## config.mk

```make
export PLATFORM = ihp-sg13g2
export DESIGN_NAME = alu_seq_ctrl_flat
export DESIGN_NICKNAME = d
export VERILOG_FILES = /design/src/rtl/alu_seq_ctrl_if.sv /design/src/rtl/alu_seq_ctrl.sv /design/src/flat_wrapper.sv
export SDC_FILE = /design/constraint.sdc
export NUM_CORES = 1
export LEC_CHECK = 0
export BUFFER_PORTS_ARGS = -buffer_cell sg13g2_buf_4
export CAP_MARGIN = 20
export CORE_MARGIN = 22
export CORE_UTILIZATION = 56
export DETAILED_ROUTE_END_ITERATION = 16
export PLACE_DENSITY = 0.9
export SLEW_MARGIN = 40
export SYNTH_ARGS = -nofsm -noshare
export SYNTH_HDL_FRONTEND = slang
export SYNTH_SLANG_ARGS = --single-unit
```

## constraint.sdc

```tcl
create_clock -name clk -period 1.4 [get_ports clk]
set_input_delay 0 -clock clk [delete_from_list [all_inputs] [get_ports clk]]
set_output_delay 0 -clock clk [all_outputs]
set_load 0.02 [all_outputs]
```

## src/rtl/alu_seq_ctrl_if.sv

```systemverilog
// Request/status bundle plus the operand/result wires to the external ALU.
interface alu_seq_ctrl_if;
  logic        start;
  logic [2:0]  op;
  logic [31:0] a;
  logic [31:0] b;
  logic        busy;
  logic        done;
  logic [31:0] result;
  logic        div_zero;
  logic [31:0] iter_count;
  logic [2:0]  alu_op;
  logic [31:0] alu_a;
  logic [31:0] alu_b;
  logic [31:0] alu_result;
  logic        alu_cout;

  modport slave (
    input  start, op, a, b, alu_result, alu_cout,
    output busy, done, result, div_zero, iter_count, alu_op, alu_a, alu_b
  );

  modport master (
    output start, op, a, b, alu_result, alu_cout,
    input  busy, done, result, div_zero, iter_count, alu_op, alu_a, alu_b
  );
endinterface

```

## src/rtl/alu_seq_ctrl.sv

```systemverilog
// Sequencer around an external 32-bit ALU: one EXEC cycle for logic/arith ops,
// unsigned mod by repeated subtraction using the ALU carry-out as the rem>=b test.
module alu_seq_ctrl (
  input  logic           clk,
  input  logic           reset,
  alu_seq_ctrl_if.slave  bus
);
  localparam logic [1:0] S_IDLE = 2'd0;
  localparam logic [1:0] S_EXEC = 2'd1;
  localparam logic [1:0] S_MOD  = 2'd2;
  localparam logic [1:0] S_DONE = 2'd3;

  localparam logic [2:0] OP_SUB = 3'b110;
  localparam logic [2:0] OP_MOD = 3'b111;

  logic [1:0]  state;
  logic [2:0]  op_r;
  logic [31:0] a_r;
  logic [31:0] b_r;
  logic [31:0] rem;
  logic [31:0] result_r;
  logic [31:0] iter_r;
  logic        dz_r;
  logic        accept;

  assign accept = bus.start && ((state == S_IDLE) || (state == S_DONE));

  always_ff @(posedge clk) begin
    if (reset) begin
      state    <= S_IDLE;
      op_r     <= '0;
      a_r      <= '0;
      b_r      <= '0;
      rem      <= '0;
      result_r <= '0;
      iter_r   <= '0;
      dz_r     <= 1'b0;
    end else begin
      case (state)
        S_EXEC: begin
          result_r <= bus.alu_result;
          dz_r     <= 1'b0;
          state    <= S_DONE;
        end
        S_MOD: begin
          // carry-out of rem - b_r is set exactly when rem >= b_r (unsigned)
          if (bus.alu_cout) begin
            rem    <= bus.alu_result;
            iter_r <= iter_r + 32'd1;
          end else begin
            result_r <= rem;
            state    <= S_DONE;
          end
        end
        default: begin
          if (accept) begin
            op_r <= bus.op;
            a_r  <= bus.a;
            b_r  <= bus.b;
            if (bus.op != OP_MOD) begin
              state <= S_EXEC;
            end else if (bus.b == 32'd0) begin
              result_r <= bus.a;
              dz_r     <= 1'b1;
              iter_r   <= '0;
              state    <= S_DONE;
            end else begin
              rem    <= bus.a;
              iter_r <= '0;
              dz_r   <= 1'b0;
              state  <= S_MOD;
            end
          end else begin
            state <= S_IDLE;
          end
        end
      endcase
    end
  end

  always_comb begin
    bus.alu_op = 3'b000;
    bus.alu_a  = '0;
    bus.alu_b  = '0;
    case (state)
      S_EXEC: begin
        bus.alu_op = op_r;
        bus.alu_a  = a_r;
        bus.alu_b  = b_r;
      end
      S_MOD: begin
        bus.alu_op = OP_SUB;
        bus.alu_a  = rem;
        bus.alu_b  = b_r;
      end
      default: ;
    endcase
  end

  assign bus.busy       = (state == S_EXEC) || (state == S_MOD);
  assign bus.done       = (state == S_DONE);
  assign bus.result     = result_r;
  assign bus.div_zero   = dz_r;
  assign bus.iter_count = iter_r;
endmodule

```

## src/flat_wrapper.sv

```systemverilog
// flat-port wrapper written by rule: the top's interface ports become plain ports
module alu_seq_ctrl_flat 
  (clk, reset, bus_start, bus_op, bus_a, bus_b, bus_alu_result, bus_alu_cout, bus_busy, bus_done, bus_result, bus_div_zero, bus_iter_count, bus_alu_op, bus_alu_a, bus_alu_b);
  alu_seq_ctrl_if bus_i ();
  input  logic clk;
  input  logic reset;
  input wire logic [$bits(bus_i.start)-1:0] bus_start;
  input wire logic [$bits(bus_i.op)-1:0] bus_op;
  input wire logic [$bits(bus_i.a)-1:0] bus_a;
  input wire logic [$bits(bus_i.b)-1:0] bus_b;
  input wire logic [$bits(bus_i.alu_result)-1:0] bus_alu_result;
  input wire logic [$bits(bus_i.alu_cout)-1:0] bus_alu_cout;
  output wire logic [$bits(bus_i.busy)-1:0] bus_busy;
  output wire logic [$bits(bus_i.done)-1:0] bus_done;
  output wire logic [$bits(bus_i.result)-1:0] bus_result;
  output wire logic [$bits(bus_i.div_zero)-1:0] bus_div_zero;
  output wire logic [$bits(bus_i.iter_count)-1:0] bus_iter_count;
  output wire logic [$bits(bus_i.alu_op)-1:0] bus_alu_op;
  output wire logic [$bits(bus_i.alu_a)-1:0] bus_alu_a;
  output wire logic [$bits(bus_i.alu_b)-1:0] bus_alu_b;
  assign bus_i.start = bus_start;
  assign bus_i.op = bus_op;
  assign bus_i.a = bus_a;
  assign bus_i.b = bus_b;
  assign bus_i.alu_result = bus_alu_result;
  assign bus_i.alu_cout = bus_alu_cout;
  assign bus_busy = bus_i.busy;
  assign bus_done = bus_i.done;
  assign bus_result = bus_i.result;
  assign bus_div_zero = bus_i.div_zero;
  assign bus_iter_count = bus_i.iter_count;
  assign bus_alu_op = bus_i.alu_op;
  assign bus_alu_a = bus_i.alu_a;
  assign bus_alu_b = bus_i.alu_b;
  alu_seq_ctrl u_core (.clk(clk), .reset(reset), .bus(bus_i));
endmodule
```

# Yosys cells after proc, flatten, opt, wreduce, memory -nomap -nowiden
# Index checks and enable logic that the tools add are counted.
# word_totals
reg_bits	166
in_bits	103
# classes
addsub	1
n_eq_ne	10
muxes	26
bitwise_logic	3
n_reduce_logical	15
# ops
cell	count
32-bit 2-to-1 mux	12
32-bit case mux with 2 select lines	4
32-bit by 1-bit adder with 32-bit output, second input constant	1
32-bit zero test	1
2-bit inequality test, second input constant	5
4-bit AND reduction	2
2-bit 2-to-1 mux	3
3-bit inequality test, second input constant	2
3-bit case mux with 2 select lines	1
3-bit nonzero test	2
5-bit AND reduction	1
2-bit == test, second input constant	2
1-bit 2-to-1 mux	4
2-bit case mux with 2 select lines	1
2-bit nonzero test	2
1-bit inverter	3
3-bit AND reduction	1
2-bit by 1-bit == test with 1-bit output, second input constant	1
2-bit zero test	1
1-bit logical OR	2
1-bit case mux with 2 select lines	1
2-bit AND reduction	1
2-bit OR reduction	1
1-bit logical AND	1

# Longest topological paths before layout
# Gate-level depths: netlist of run 1.
# logic_depth
word_depth	5
ltp_mapped	10

# Least setup slack after synthesis of run 1
# OpenSTA, ideal clock, no wires.
# synth_timing
path_type	register -> register
startpoint	reg u_core.iter_r[2] (netlist: u_core.bus.iter_count[2])
endpoint	reg u_core.iter_r[23] (netlist: u_core.bus.iter_count[23])
setup_ps	122
arrival_ps	1234
required_time_ps	1278
path_slack_ps	44
path_stages_with_launch	8
path_buffers	2
cell_sequence	dfrbpq_1 > buf_8 > nand3_1 > nor4_2 > buf_2 > nand4_1 > xor2_1 > nor2_1
# synth_between
elab_chain_cells	3
# synth_lines
element	line_no	text
start: declaration	alu_seq_ctrl.sv:22	logic [31:0] iter_r;
start signal: assignment	alu_seq_ctrl.sv:49	iter_r <= iter_r + 32'd1;
32-bit by 1-bit adder with 32-bit output	alu_seq_ctrl.sv:49	
32-bit 2-to-1 mux	alu_seq_ctrl.sv:47	if (bus.alu_cout) begin
32-bit case mux with 2 select lines	alu_seq_ctrl.sv:39	case (state)
# Every way passes these cells. The select of a mux whose other input is x is not followed.
# A chain may end at the register's enable or synchronous reset.

# Final worst setup path of run 1
# layout_timing
startpoint	reg u_core.state[0]
endpoint	reg u_core.iter_r[4] (netlist: u_core.bus.iter_count[4])
# layout_between
elab_chain_cells	5
elab_cells_between_ends	12
classes_between	5 x eq/ne; 1 x mux; 1 x bitwise; 5 x reduce/logical
# layout_lines
element	line_no	text
start: declaration	alu_seq_ctrl.sv:16	logic [1:0] state;
start signal: assignment	alu_seq_ctrl.sv:30	state <= S_IDLE;
start signal: assignment	alu_seq_ctrl.sv:43	state <= S_DONE;
start signal: assignment	alu_seq_ctrl.sv:52	state <= S_DONE;
2-bit == test or 2-bit zero test (tied branches)	alu_seq_ctrl.sv:26	assign accept = bus.start && ((state == S_IDLE) || (state == S_DONE));
1-bit logical OR	alu_seq_ctrl.sv:26	
1-bit logical AND	alu_seq_ctrl.sv:26	
2-bit nonzero test (no line)	-	
4-bit AND reduction (no line)	-	
# Several ways; a longest one is shown, not always the timed one.

==> results.json, run 1 <==
{
  "viasPerCell": 5.87,
  "fin_worst_skew_ps": 8.14,
  "critPathKind": "reg2reg",
  "track_usage_pct": 13.4,
  "holdCritPathClass": "in2reg",
  "overflow": 0,
  "numCtsBuffers": 49,
  "cp-end-kind": "register",
  "die_area_um2": 49800,
  "fmax_ghz": 0.733,
  "wl_mm": 51.1,
  "num_vias": 10800,
  "gp_congestion": 0.591,
  "ioPinCount": 237,
  "dp_cells": 1665,
  "cp-start-kind": "register",
  "layout-drive-gt1-share_pct": 20.5,
  "peakVddDrop_uv": 7300,
  "metal4_length_mm": 3.99,
  "dp_hpwl_mm": 34.8,
  "ys_ff_latch": 166,
  "cts_tree": "done",
  "crit_chain": "buf_2 > xnor2_1 > and3_1 > buf_2 > o21ai_1 > buf_2 > or3_1 > a21oi_1",
  "ys_seq_area_share_pct": 45.2,
  "cp_data_arrival_time_ps": 1600,
  "synth_cells": 1196,
  "final_cell_mix": "buf_4 (245), nand2_1 (187), a21oi_1 (186)",
  "synth_area_per_cell_um2": 15.0,
  "antenna_cells": 0,
  "drc_errors": 0,
  "fin_crit_sh_pct": 97.5,
  "fp.dieW_um": 223,
  "critical-path-top-delay-family": "buffers and inverters",
  "finalHoldViolCount": 0,
  "intPower_uw": 12900,
  "fillCellCount": 1032,
  "clock-sinks": 166,
  "rrSetupSlack_ps": 40,
  "status": "complete, but fails checks",
  "setup_viol": 0,
  "p_sw_uw": 3920,
  "drv_cap": 0,
  "metal2Wirelength_mm": 26.9,
  "powerDensity_nw_per_um2": 626,
  "netlist_area_um2": 18000,
  "initial_core_util_pct": 56.5,
  "clkPwrFrac_pct": 29.6,
  "drv_fanout": 1,
  "combPwrFrac_pct": 26.2,
  "core_area_um2": 31800,
  "swShare_pct": 23.3,
  "mostFrequentLayoutCell": "buf_4",
  "drt_first_iter_violations": 873,
  "max_slew_margin_pct": 88.8,
  "antenna_found_initial": 0,
  "max_stage_delay_ps": 200,
  "clockRootBuffer": "buf_8",
  "grt_max_degree": 17,
  "crit_slowest_cell": "dfrbpq_2",
  "wl_metal3_mm": 20.2,
  "power_leakage_uw": 0.583,
  "routedWlPerCell_um": 27.9,
  "nWellTaps": 0,
  "clk_pin_slew_ps": 30,
  "seqPwrFrac_pct": 44.2,
  "fin_setup_tns_ps": 0,
  "cp.required_ps": 1640,
  "postRouteAntennaNets": 0,
  "timing.final.crit_period_ps": 1360,
  "instances_no_fill": 1833,
  "hold_slack_ps": 104,
  "path_buf_inv": 3,
  "grt_pass1_wl_mm": 76.3,
  "power_uw": 16800,
  "clk_latency_ps": 370,
  "tightestPinTransition_ps": 282,
  "ys.warnings.count": 1,
  "finalMaxSlewViolations": 0,
  "crit_top_cell": "buf_2",
  "cts.path.max_buffers": 3,
  "nets": 1932,
  "grt_pass1_vias": 10600,
  "syn2layout_area_growth_pct": 49.4,
  "num_rows": 47,
  "worst-path-max-fanout": 8,
  "htree_levels": 5,
  "io_buffers": 236,
  "ys_types": 30,
  "dr.pass1.iters": 5,
  "fp.dieH_um": 223,
  "violations": "max-fanout violations"
}
power groups by stage:
| stage | logic [uW] | registers [uW] | clock network [uW] |
|---|---|---|---|
| floorplan | 2250 | 7510 | 0 |
| global placement | 3730 | 7440 | 0 |
| detailed placement | 3830 | 7460 | 0 |
| CTS | 4100 | 7420 | 5010 |
| global route | 4700 | 7470 | 5220 |
| finish | 4400 | 7430 | 4970 |
state kept, by name (all words and copies together) (netlist names):
| signal | flops |
|---|---|
| u_core.bus.iter_count | 32 |
| u_core.bus.div_zero | 1 |
| u_core.bus.result | 32 |
| u_core.state | 2 |
| u_core.rem | 32 |
| u_core.b_r | 32 |
| u_core.op_r | 3 |
| u_core.a_r | 32 |
final timing paths:
kind | from | end | cells past startpoint
setup / recovery | u_core.state[0]$_SDFFE_PP0P_ | u_core.bus.iter_count[4]$_SDFFE_PP0P_ | 8
hold reg to reg | u_core.b_r[9]$_SDFFE_PP0P_ | u_core.b_r[9]$_SDFFE_PP0P_ | 2
hold / removal | bus_b[6] | u_core.bus.div_zero$_SDFFE_PP0P_ | 7
setup reg to reg | u_core.state[0]$_SDFFE_PP0P_ | u_core.bus.iter_count[4]$_SDFFE_PP0P_ | 8
cells in the mapped netlist:
library cell,number,area [um2]
a21oi_1,187,1700
nand2_1,187,1360
dfrbpq_1,166,8130
nor2b_1,162,1470
mux2_1,104,1890
buf_1,82,595
nor2_1,50,363
inv_1,42,229
a22oi_1,33,358
nand2b_1,33,299
o21ai_1,27,245
buf_2,21,191
nand3_1,17,154
nand4_1,15,163
or3_1,11,140
and2_1,10,90.7
and3_1,10,127
nor4_1,10,109
nor3_1,5,45.4
a21o_1,3,38.1
and4_1,3,43.5
nand3b_1,3,38.1
or2_1,3,27.2
or4_1,3,43.5
xnor2_1,3,43.5
xor2_1,2,29.0
a221oi_1,1,14.5
buf_8,1,23.6
nor4_2,1,21.8
tiehi,1,7.26
area by class of cell:
type | count | area, um2 | share of cell area (%)
multi-input cells | 883 | 8840 | 32.9
repair buffers | 521 | 6900 | 25.7
clock inverters | 6 | 32.7 | 0.122
flip-flops and latches | 166 | 8140 | 30.3
tie cells | 166 | 1200 | 4.48
inverters | 42 | 234 | 0.871
clock buffers | 49 | 1500 | 5.60
kinds of logic (layout without fill, tap and decap cells):
kind of cell / count (synthesis) / after routing / share of synthesized area [%]
muxes: 104 / 104 / 10.5
other: 1 / 166 / 0.0404
buffers and inverters: 146 / 618 / 5.77
DFF: 166 / 166 / 45.2
xor gates and xnor gates: 5 / 5 / 0.404
AOI/OAI and AO/OA: 251 / 251 / 13.1
and+or+nand+nor: 523 / 523 / 25.0
worst reg2reg max path, stage by stage, from the launching register on:
cell      delay (ps)
dfrbpq_2         200
buf_2             90
xnor2_1          150
and3_1           180
buf_2            130
o21ai_1          110
buf_2            160
or3_1            150
a21oi_1           80
per-layer routing:
layer,GRT usage (%),vias to the layer above,share of wire (%)
Metal5,0,-,0
Metal3,18.5,581,40
Metal2,36.0,4929,53
Metal1,-,5258,-
Metal4,1.18,0,7.8
through the flow:
| stage | setup slack (ps) | utilization (%) | instance area [um2] |
|---|---|---|---|
| 2_1_floorplan | 43.6 | - | 19200 |
| 3_3_place_gp | -61.3 | 73.0 | 23200 |
| 3_5_place_dp | -92.1 | 73.0 | 23200 |
| 4_1_cts | -0.0113 | 83.4 | 26500 |
| 5_1_grt | -29.0 | 84.5 | 26900 |
| 6_report | 35.2 | 84.5 | 26900 |
repair_timing:
item,4_1_cts,5_1_grt
hold endpoints to repair,106,0
pin swaps,2,16
setup buffers,1,10
hold buffers,102,0
endpoints found under the setup margin,45,170
gates resized for setup,25,56
Power figures use the tool's default switching activity.
==> run 2, diff against run 1 <==
--- a/config.mk
+++ b/config.mk
@@ -7,10 +7,13 @@
 export LEC_CHECK = 0
 export BUFFER_PORTS_ARGS = -buffer_cell sg13g2_buf_4
 export CAP_MARGIN = 20
+export CELL_PAD_IN_SITES_DETAIL_PLACEMENT = 1
+export CELL_PAD_IN_SITES_GLOBAL_PLACEMENT = 2
 export CORE_MARGIN = 22
-export CORE_UTILIZATION = 56
+export CORE_UTILIZATION = 38
 export DETAILED_ROUTE_END_ITERATION = 16
-export PLACE_DENSITY = 0.9
+export PLACE_DENSITY = 0.95
+export SETUP_SLACK_MARGIN = 0.4
 export SLEW_MARGIN = 40
 export SYNTH_ARGS = -nofsm -noshare
 export SYNTH_HDL_FRONTEND = slang
==> constraint.sdc (replaced) <==
create_clock -name clk -period 1.7 [get_ports clk]
set_input_delay 0 -clock clk [delete_from_list [all_inputs] [get_ports clk]]
set_output_delay 0 -clock clk [all_outputs]
set_load 0.02 [all_outputs]
==> results.json, run 2 (synthesis results as in run 1) <==
{
  "status": "complete, but fails checks",
  "violations": "max-fanout violations",
  "fp.dieW_um": 262,
  "swShare_pct": 23.4,
  "intPower_uw": 11200,
  "num_vias": 10300,
  "cts.path.max_buffers": 3,
  "power_leakage_uw": 1.21,
  "critical-path-top-delay-family": "simple AND/OR/NAND/NOR gates",
  "io_buffers": 236,
  "max_stage_delay_ps": 230,
  "fillCellCount": 3042,
  "clock-sinks": 166,
  "crit_slowest_cell": "nor4_2",
  "wl_metal3_mm": 22.7,
  "die_area_um2": 68400,
  "metal4_length_mm": 1.24,
  "fp.dieH_um": 262,
  "mostFrequentLayoutCell": "buf_4",
  "grt_max_degree": 17,
  "cts_tree": "done",
  "holdCritPathClass": "in2reg",
  "fmax_ghz": 0.720,
  "clockRootBuffer": "buf_8",
  "p_sw_uw": 3420,
  "drv_cap": 0,
  "dp_cells": 1645,
  "initial_core_util_pct": 38.4,
  "wl_mm": 54.2,
  "instances_no_fill": 1880,
  "finalHoldViolCount": 0,
  "cp.required_ps": 1950,
  "gp_congestion": 0.578,
  "postRouteAntennaNets": 0,
  "seq_area_um2": 8150,
  "syn2layout_area_growth_pct": 58.7,
  "drv_fanout": 1,
  "hold_slack_ps": 121,
  "worst-path-max-fanout": 5,
  "crit_top_cell": "nand3_1",
  "fin_crit_sh_pct": 81.7,
  "cp-end-kind": "register",
  "nets": 1979,
  "grt_pass1_wl_mm": 79.6,
  "clk_latency_ps": 370,
  "clk_pin_slew_ps": 30,
  "htree_levels": 5,
  "track_usage_pct": 9.99,
  "power_uw": 14600,
  "seqPwrFrac_pct": 41.8,
  "final_cell_mix": "buf_4 (225), nand2_1 (185), a21oi_1 (179)",
  "fin_setup_tns_ps": 0,
  "numCtsBuffers": 49,
  "viasPerCell": 5.50,
  "path_buf_inv": 3,
  "num_rows": 57,
  "antenna_found_initial": 0,
  "fin_worst_skew_ps": 6.05,
  "drt_first_iter_violations": 407,
  "timing.final.crit_period_ps": 1390,
  "rsz0062_at_grt": "true",
  "crit_chain": "nand3_1 > nor4_2 > buf_4 > buf_8 > nand3_1 > buf_1 > o21ai_1 > a21oi_1",
  "max_slew_margin_pct": 90.4,
  "routedWlPerCell_um": 28.8,
  "multiInputGateArea_um2": 9020,
  "powerDensity_nw_per_um2": 512,
  "ioPinCount": 237,
  "dr.pass1.iters": 5,
  "layout-drive-gt1-share_pct": 24.6,
  "overflow": 0,
  "metal2Wirelength_mm": 30.2,
  "tightestPinTransition_ps": 241,
  "cp_data_arrival_time_ps": 1640,
  "dp_hpwl_mm": 39.0,
  "nWellTaps": 0,
  "finalMaxSlewViolations": 0,
  "combPwrFrac_pct": 29.7,
  "grt_pass1_vias": 10800,
  "setup_viol": 0,
  "drc_errors": 0,
  "antenna_cells": 0,
  "critPathKind": "reg2reg",
  "cp-start-kind": "register",
  "clkPwrFrac_pct": 28.5,
  "core_area_um2": 46800,
  "peakVddDrop_uv": 14900
}
run 2: changes by cell type in the layout (fill, tap and decap cells not counted), moves of 4 or more:
cell / before / now
buf_8: 49 / 96
nor2b_1: 158 / 128
nor2b_2: 4 / 34
buf_4: 245 / 225
buf_1: 111 / 125
buf_16: 18 / 32
buf_2: 45 / 37
a21oi_1: 186 / 179
a21oi_2: 1 / 8
dfrbpq_1: 160 / 155
dfrbpq_2: 6 / 11
inv_1: 45 / 41
inv_2: 3 / 7
run 2: area by class of cell:
cell class | instances | share of cell area, %
Clock buffer | 49 | 5.27
Clock inverter | 6 | 0.114
Inverter | 42 | 0.846
Multi-Input combinational cell | 883 | 31.6
Sequential cell | 166 | 28.6
Tie cell | 166 | 4.22
Timing Repair Buffer | 568 | 29.4
run 2: power by group through the flow:
stage	clock network, uW	registers [uW]	logic [uW]
final	4170	6120	4330
after floorplan	0	6180	1860
after detailed placement	0	6160	3110
after CTS	4200	6110	3630
after global placement	0	6150	3050
after global routing	4400	6150	4640
run 2: final timing paths:
path	start	cells past startpoint	slack, ps	endpoint
max	u_core.bus.iter_count[3]$_SDFFE_PP0P_	8	310	u_core.bus.iter_count[21]$_SDFFE_PP0P_
min	bus_b[6]	7	120	u_core.bus.div_zero$_SDFFE_PP0P_
max reg2reg	u_core.bus.iter_count[3]$_SDFFE_PP0P_	8	310	u_core.bus.iter_count[21]$_SDFFE_PP0P_
min reg2reg	u_core.a_r[26]$_SDFFE_PP0P_	2	300	u_core.a_r[26]$_SDFFE_PP0P_
run 2: routing by layer:
metal   part of all wire (%)  GRT usage (%)  up-vias
Metal2                    56           25.7     4822
Metal5                     0              0        -
Metal4                   2.3         0.0825        0
Metal3                    42           15.3      167
Metal1                     -              -     5344
run 2: stage by stage:
stage          setup slack, ps  utilization [%]  cell area [um2]
6_report                   311             60.9            28500
5_1_grt                    247             60.9            28500
4_1_cts                    342             57.8            27100
3_5_place_dp               151             49.0            23000
3_3_place_gp               146             49.0            23000
2_1_floorplan              397                -            19200
run 2: repair_timing:
action,in CTS,in global routing
setup buffers,38,40
endpoints found under the setup margin,201,186
hold buffers,102,0
pin swaps,30,40
endpoints found under the hold margin,107,0
gates resized for setup,129,156
run 2: worst min-delay path, stage by stage:
cell and delay, ps:
buf_4 70, nor4_1 40, nand2_1 80, nor4_2 70
buf_1 90, a21oi_1 80, nor3_1 40
==> run 3, diff against run 2 <==
--- a/config.mk
+++ b/config.mk
@@ -10,9 +10,9 @@
 export CELL_PAD_IN_SITES_DETAIL_PLACEMENT = 1
 export CELL_PAD_IN_SITES_GLOBAL_PLACEMENT = 2
 export CORE_MARGIN = 22
-export CORE_UTILIZATION = 38
+export CORE_UTILIZATION = 35
 export DETAILED_ROUTE_END_ITERATION = 16
-export PLACE_DENSITY = 0.95
+export PLACE_DENSITY = 0.88
 export SETUP_SLACK_MARGIN = 0.4
 export SLEW_MARGIN = 40
 export SYNTH_ARGS = -nofsm -noshare
==> constraint.sdc (replaced) <==
create_clock -name clk -period 1.3 [get_ports clk]
set_input_delay 0 -clock clk [delete_from_list [all_inputs] [get_ports clk]]
set_output_delay 0 -clock clk [all_outputs]
set_load 0.02 [all_outputs]
==> results.json, run 3 (synthesis results as in run 1) <==
{
  "setup_ws_ps": -57.5,
  "dp_cells": 1701,
  "worst-path-max-fanout": 5,
  "instances_no_fill": 1938,
  "nWellTaps": 0,
  "cts_tree": "done",
  "tightestPinTransition_ps": 259,
  "antenna_found_initial": 0,
  "cp.required_ps": 1540,
  "clk_latency_ps": 370,
  "syn2layout_area_growth_pct": 76.7,
  "overflow": 0,
  "grtUsagemetal3_pct": 14.7,
  "r2r_end": "u_core.bus.iter_count[22]$_SDFFE_PP0P_",
  "max_slew_margin_pct": 89.7,
  "fp.dieH_um": 271,
  "nets": 2035,
  "min_from": "reset",
  "ioPinCount": 237,
  "power_uw": 21000,
  "busiest_layer": "Metal2",
  "holdCritPathClass": "in2reg",
  "peakVddDrop_uv": 15900,
  "drt_first_iter_violations": 490,
  "viasPerCell": 5.42,
  "antenna_cells": 0,
  "grt_pass1_wl_mm": 85.7,
  "track_usage_pct": 10.1,
  "metal4_usage_pct": 0.101,
  "finalHoldViolCount": 0,
  "grt_pass1_vias": 11400,
  "dp_hpwl_mm": 40.3,
  "fin_crit_sh_pct": 104,
  "cp-end-kind": "register",
  "rrSetupSlack_ps": -60,
  "status": "complete, but fails checks",
  "drv_cap": 0,
  "setup_viol": 42,
  "hold_depth": 4,
  "num_vias": 10500,
  "io_buffers": 236,
  "clock-sinks": 166,
  "power_leakage_uw": 1.32,
  "cp-start-kind": "register",
  "critPathKind": "reg2reg",
  "timing.final.crit_period_ps": 1360,
  "final_util_pct": 62.9,
  "core_area_um2": 50500,
  "final_area_um2": 31800,
  "fmax_ghz": 0.737,
  "violations": "max-fanout violations, negative setup slack",
  "num_rows": 59,
  "die_area_um2": 73300,
  "dr.pass1.iters": 4,
  "postRouteAntennaNets": 0,
  "layout-drive-gt1-share_pct": 36.6,
  "hold_end": "u_core.b_r[23]$_SDFFE_PP0P_",
  "finalMaxSlewViolations": 0,
  "fp.dieW_um": 271,
  "powerDensity_nw_per_um2": 660,
  "drc_errors": 0,
  "cp_data_arrival_time_ps": 1590,
  "placed_area_um2": 24100,
  "grtUsagemetal2_pct": 26.9,
  "reg2reg_depth": 8,
  "initial_core_util_pct": 35.6,
  "clockRootBuffer": "buf_8",
  "mostFrequentLayoutCell": "buf_4",
  "fin_worst_skew_ps": 10.4,
  "timing.rr.start": "u_core.bus.iter_count[8]$_SDFFE_PP0P_",
  "wl_mm": 58.4,
  "final_cell_mix": "buf_4 (188), buf_8 (166), tiehi (166)",
  "numCtsBuffers": 49,
  "rsz0062_at_grt": "true",
  "grt_max_degree": 17,
  "clk_pin_slew_ps": 30,
  "cts.path.max_buffers": 3,
  "drv_fanout": 1,
  "gp_congestion": 0.564,
  "routedWlPerCell_um": 30.1,
  "htree_levels": 5
}
run 3: metal layers:
| layer | wire length, um | part of all wire, % |
|---|---|---|
| Metal3 | 23500 | 40 |
| Metal2 | 33900 | 58 |
| Metal4 | 928 | 1.6 |
| Metal5 | 1 | 0.0017 |
run 3: critical path, stage by stage (launching register included):
cell      delay [ps]
dfrbpq_1         200
nand4_1          170
nor4_2           210
buf_8            130
buf_8             70
buf_8             70
nand3_1          120
mux2_1           190
a21oi_2           60
run 3: repair_timing:
action                                  CTS  global route
hold buffers                            102             0
endpoints found under the setup margin  236           242
gates resized for setup                 372           115
endpoints found under the hold margin   113             0
pin swaps                                71            45
setup buffers                            53            25
run 3: report_power, final:
group	switching (uW)	internal, uW
combinational	2920	4530
sequential	232	7760
clock	1840	3680
total	4990	16000
run 3: worst max-delay path by stage:
stage,depth (start not counted),endpoint,slack [ps],start
6_report,8,u_core.bus.iter_count[22]$_SDFFE_PP0P_,-60,u_core.bus.iter_count[8]$_SDFFE_PP0P_
2_1_floorplan,7,u_core.bus.iter_count[23]$_SDFFE_PP0P_,30,u_core.bus.iter_count[0]$_SDFFE_PP0P_
4_1_cts,7,bus_alu_a[2],-60,u_core.state[0]$_SDFFE_PP0P_
3_3_place_gp,6,u_core.bus.result[21]$_SDFFE_PP0P_,-10,u_core.state[1]$_SDFFE_PP0P_
5_1_grt,9,u_core.bus.iter_count[18]$_SDFFE_PP0P_,-110,u_core.bus.iter_count[9]$_SDFFE_PP0P_
3_5_place_dp,6,u_core.bus.result[11]$_SDFFE_PP0P_,-70,u_core.state[1]$_SDFFE_PP0P_
run 3: through the flow:
stage	hold slack, ps	setup TNS (ps)	worst slack, ps
6_report	41.2	-394	-57.5
5_1_grt	33.8	-11330	-113
4_1_cts	12.7	-493	-55.0
3_5_place_dp	179	-1340	-66.7
3_3_place_gp	176	-162	-13.0
2_1_floorplan	86.3	0	26.9
run 3: area by class of cell:
type	instances	area, um2
inverter	42	254
multi-input combinational	883	9770
tie	166	1200
clock buffer	51	1520
clock inverter	6	32.7
fill	3175	18800
sequential	166	8160
timing repair buffer	624	10800
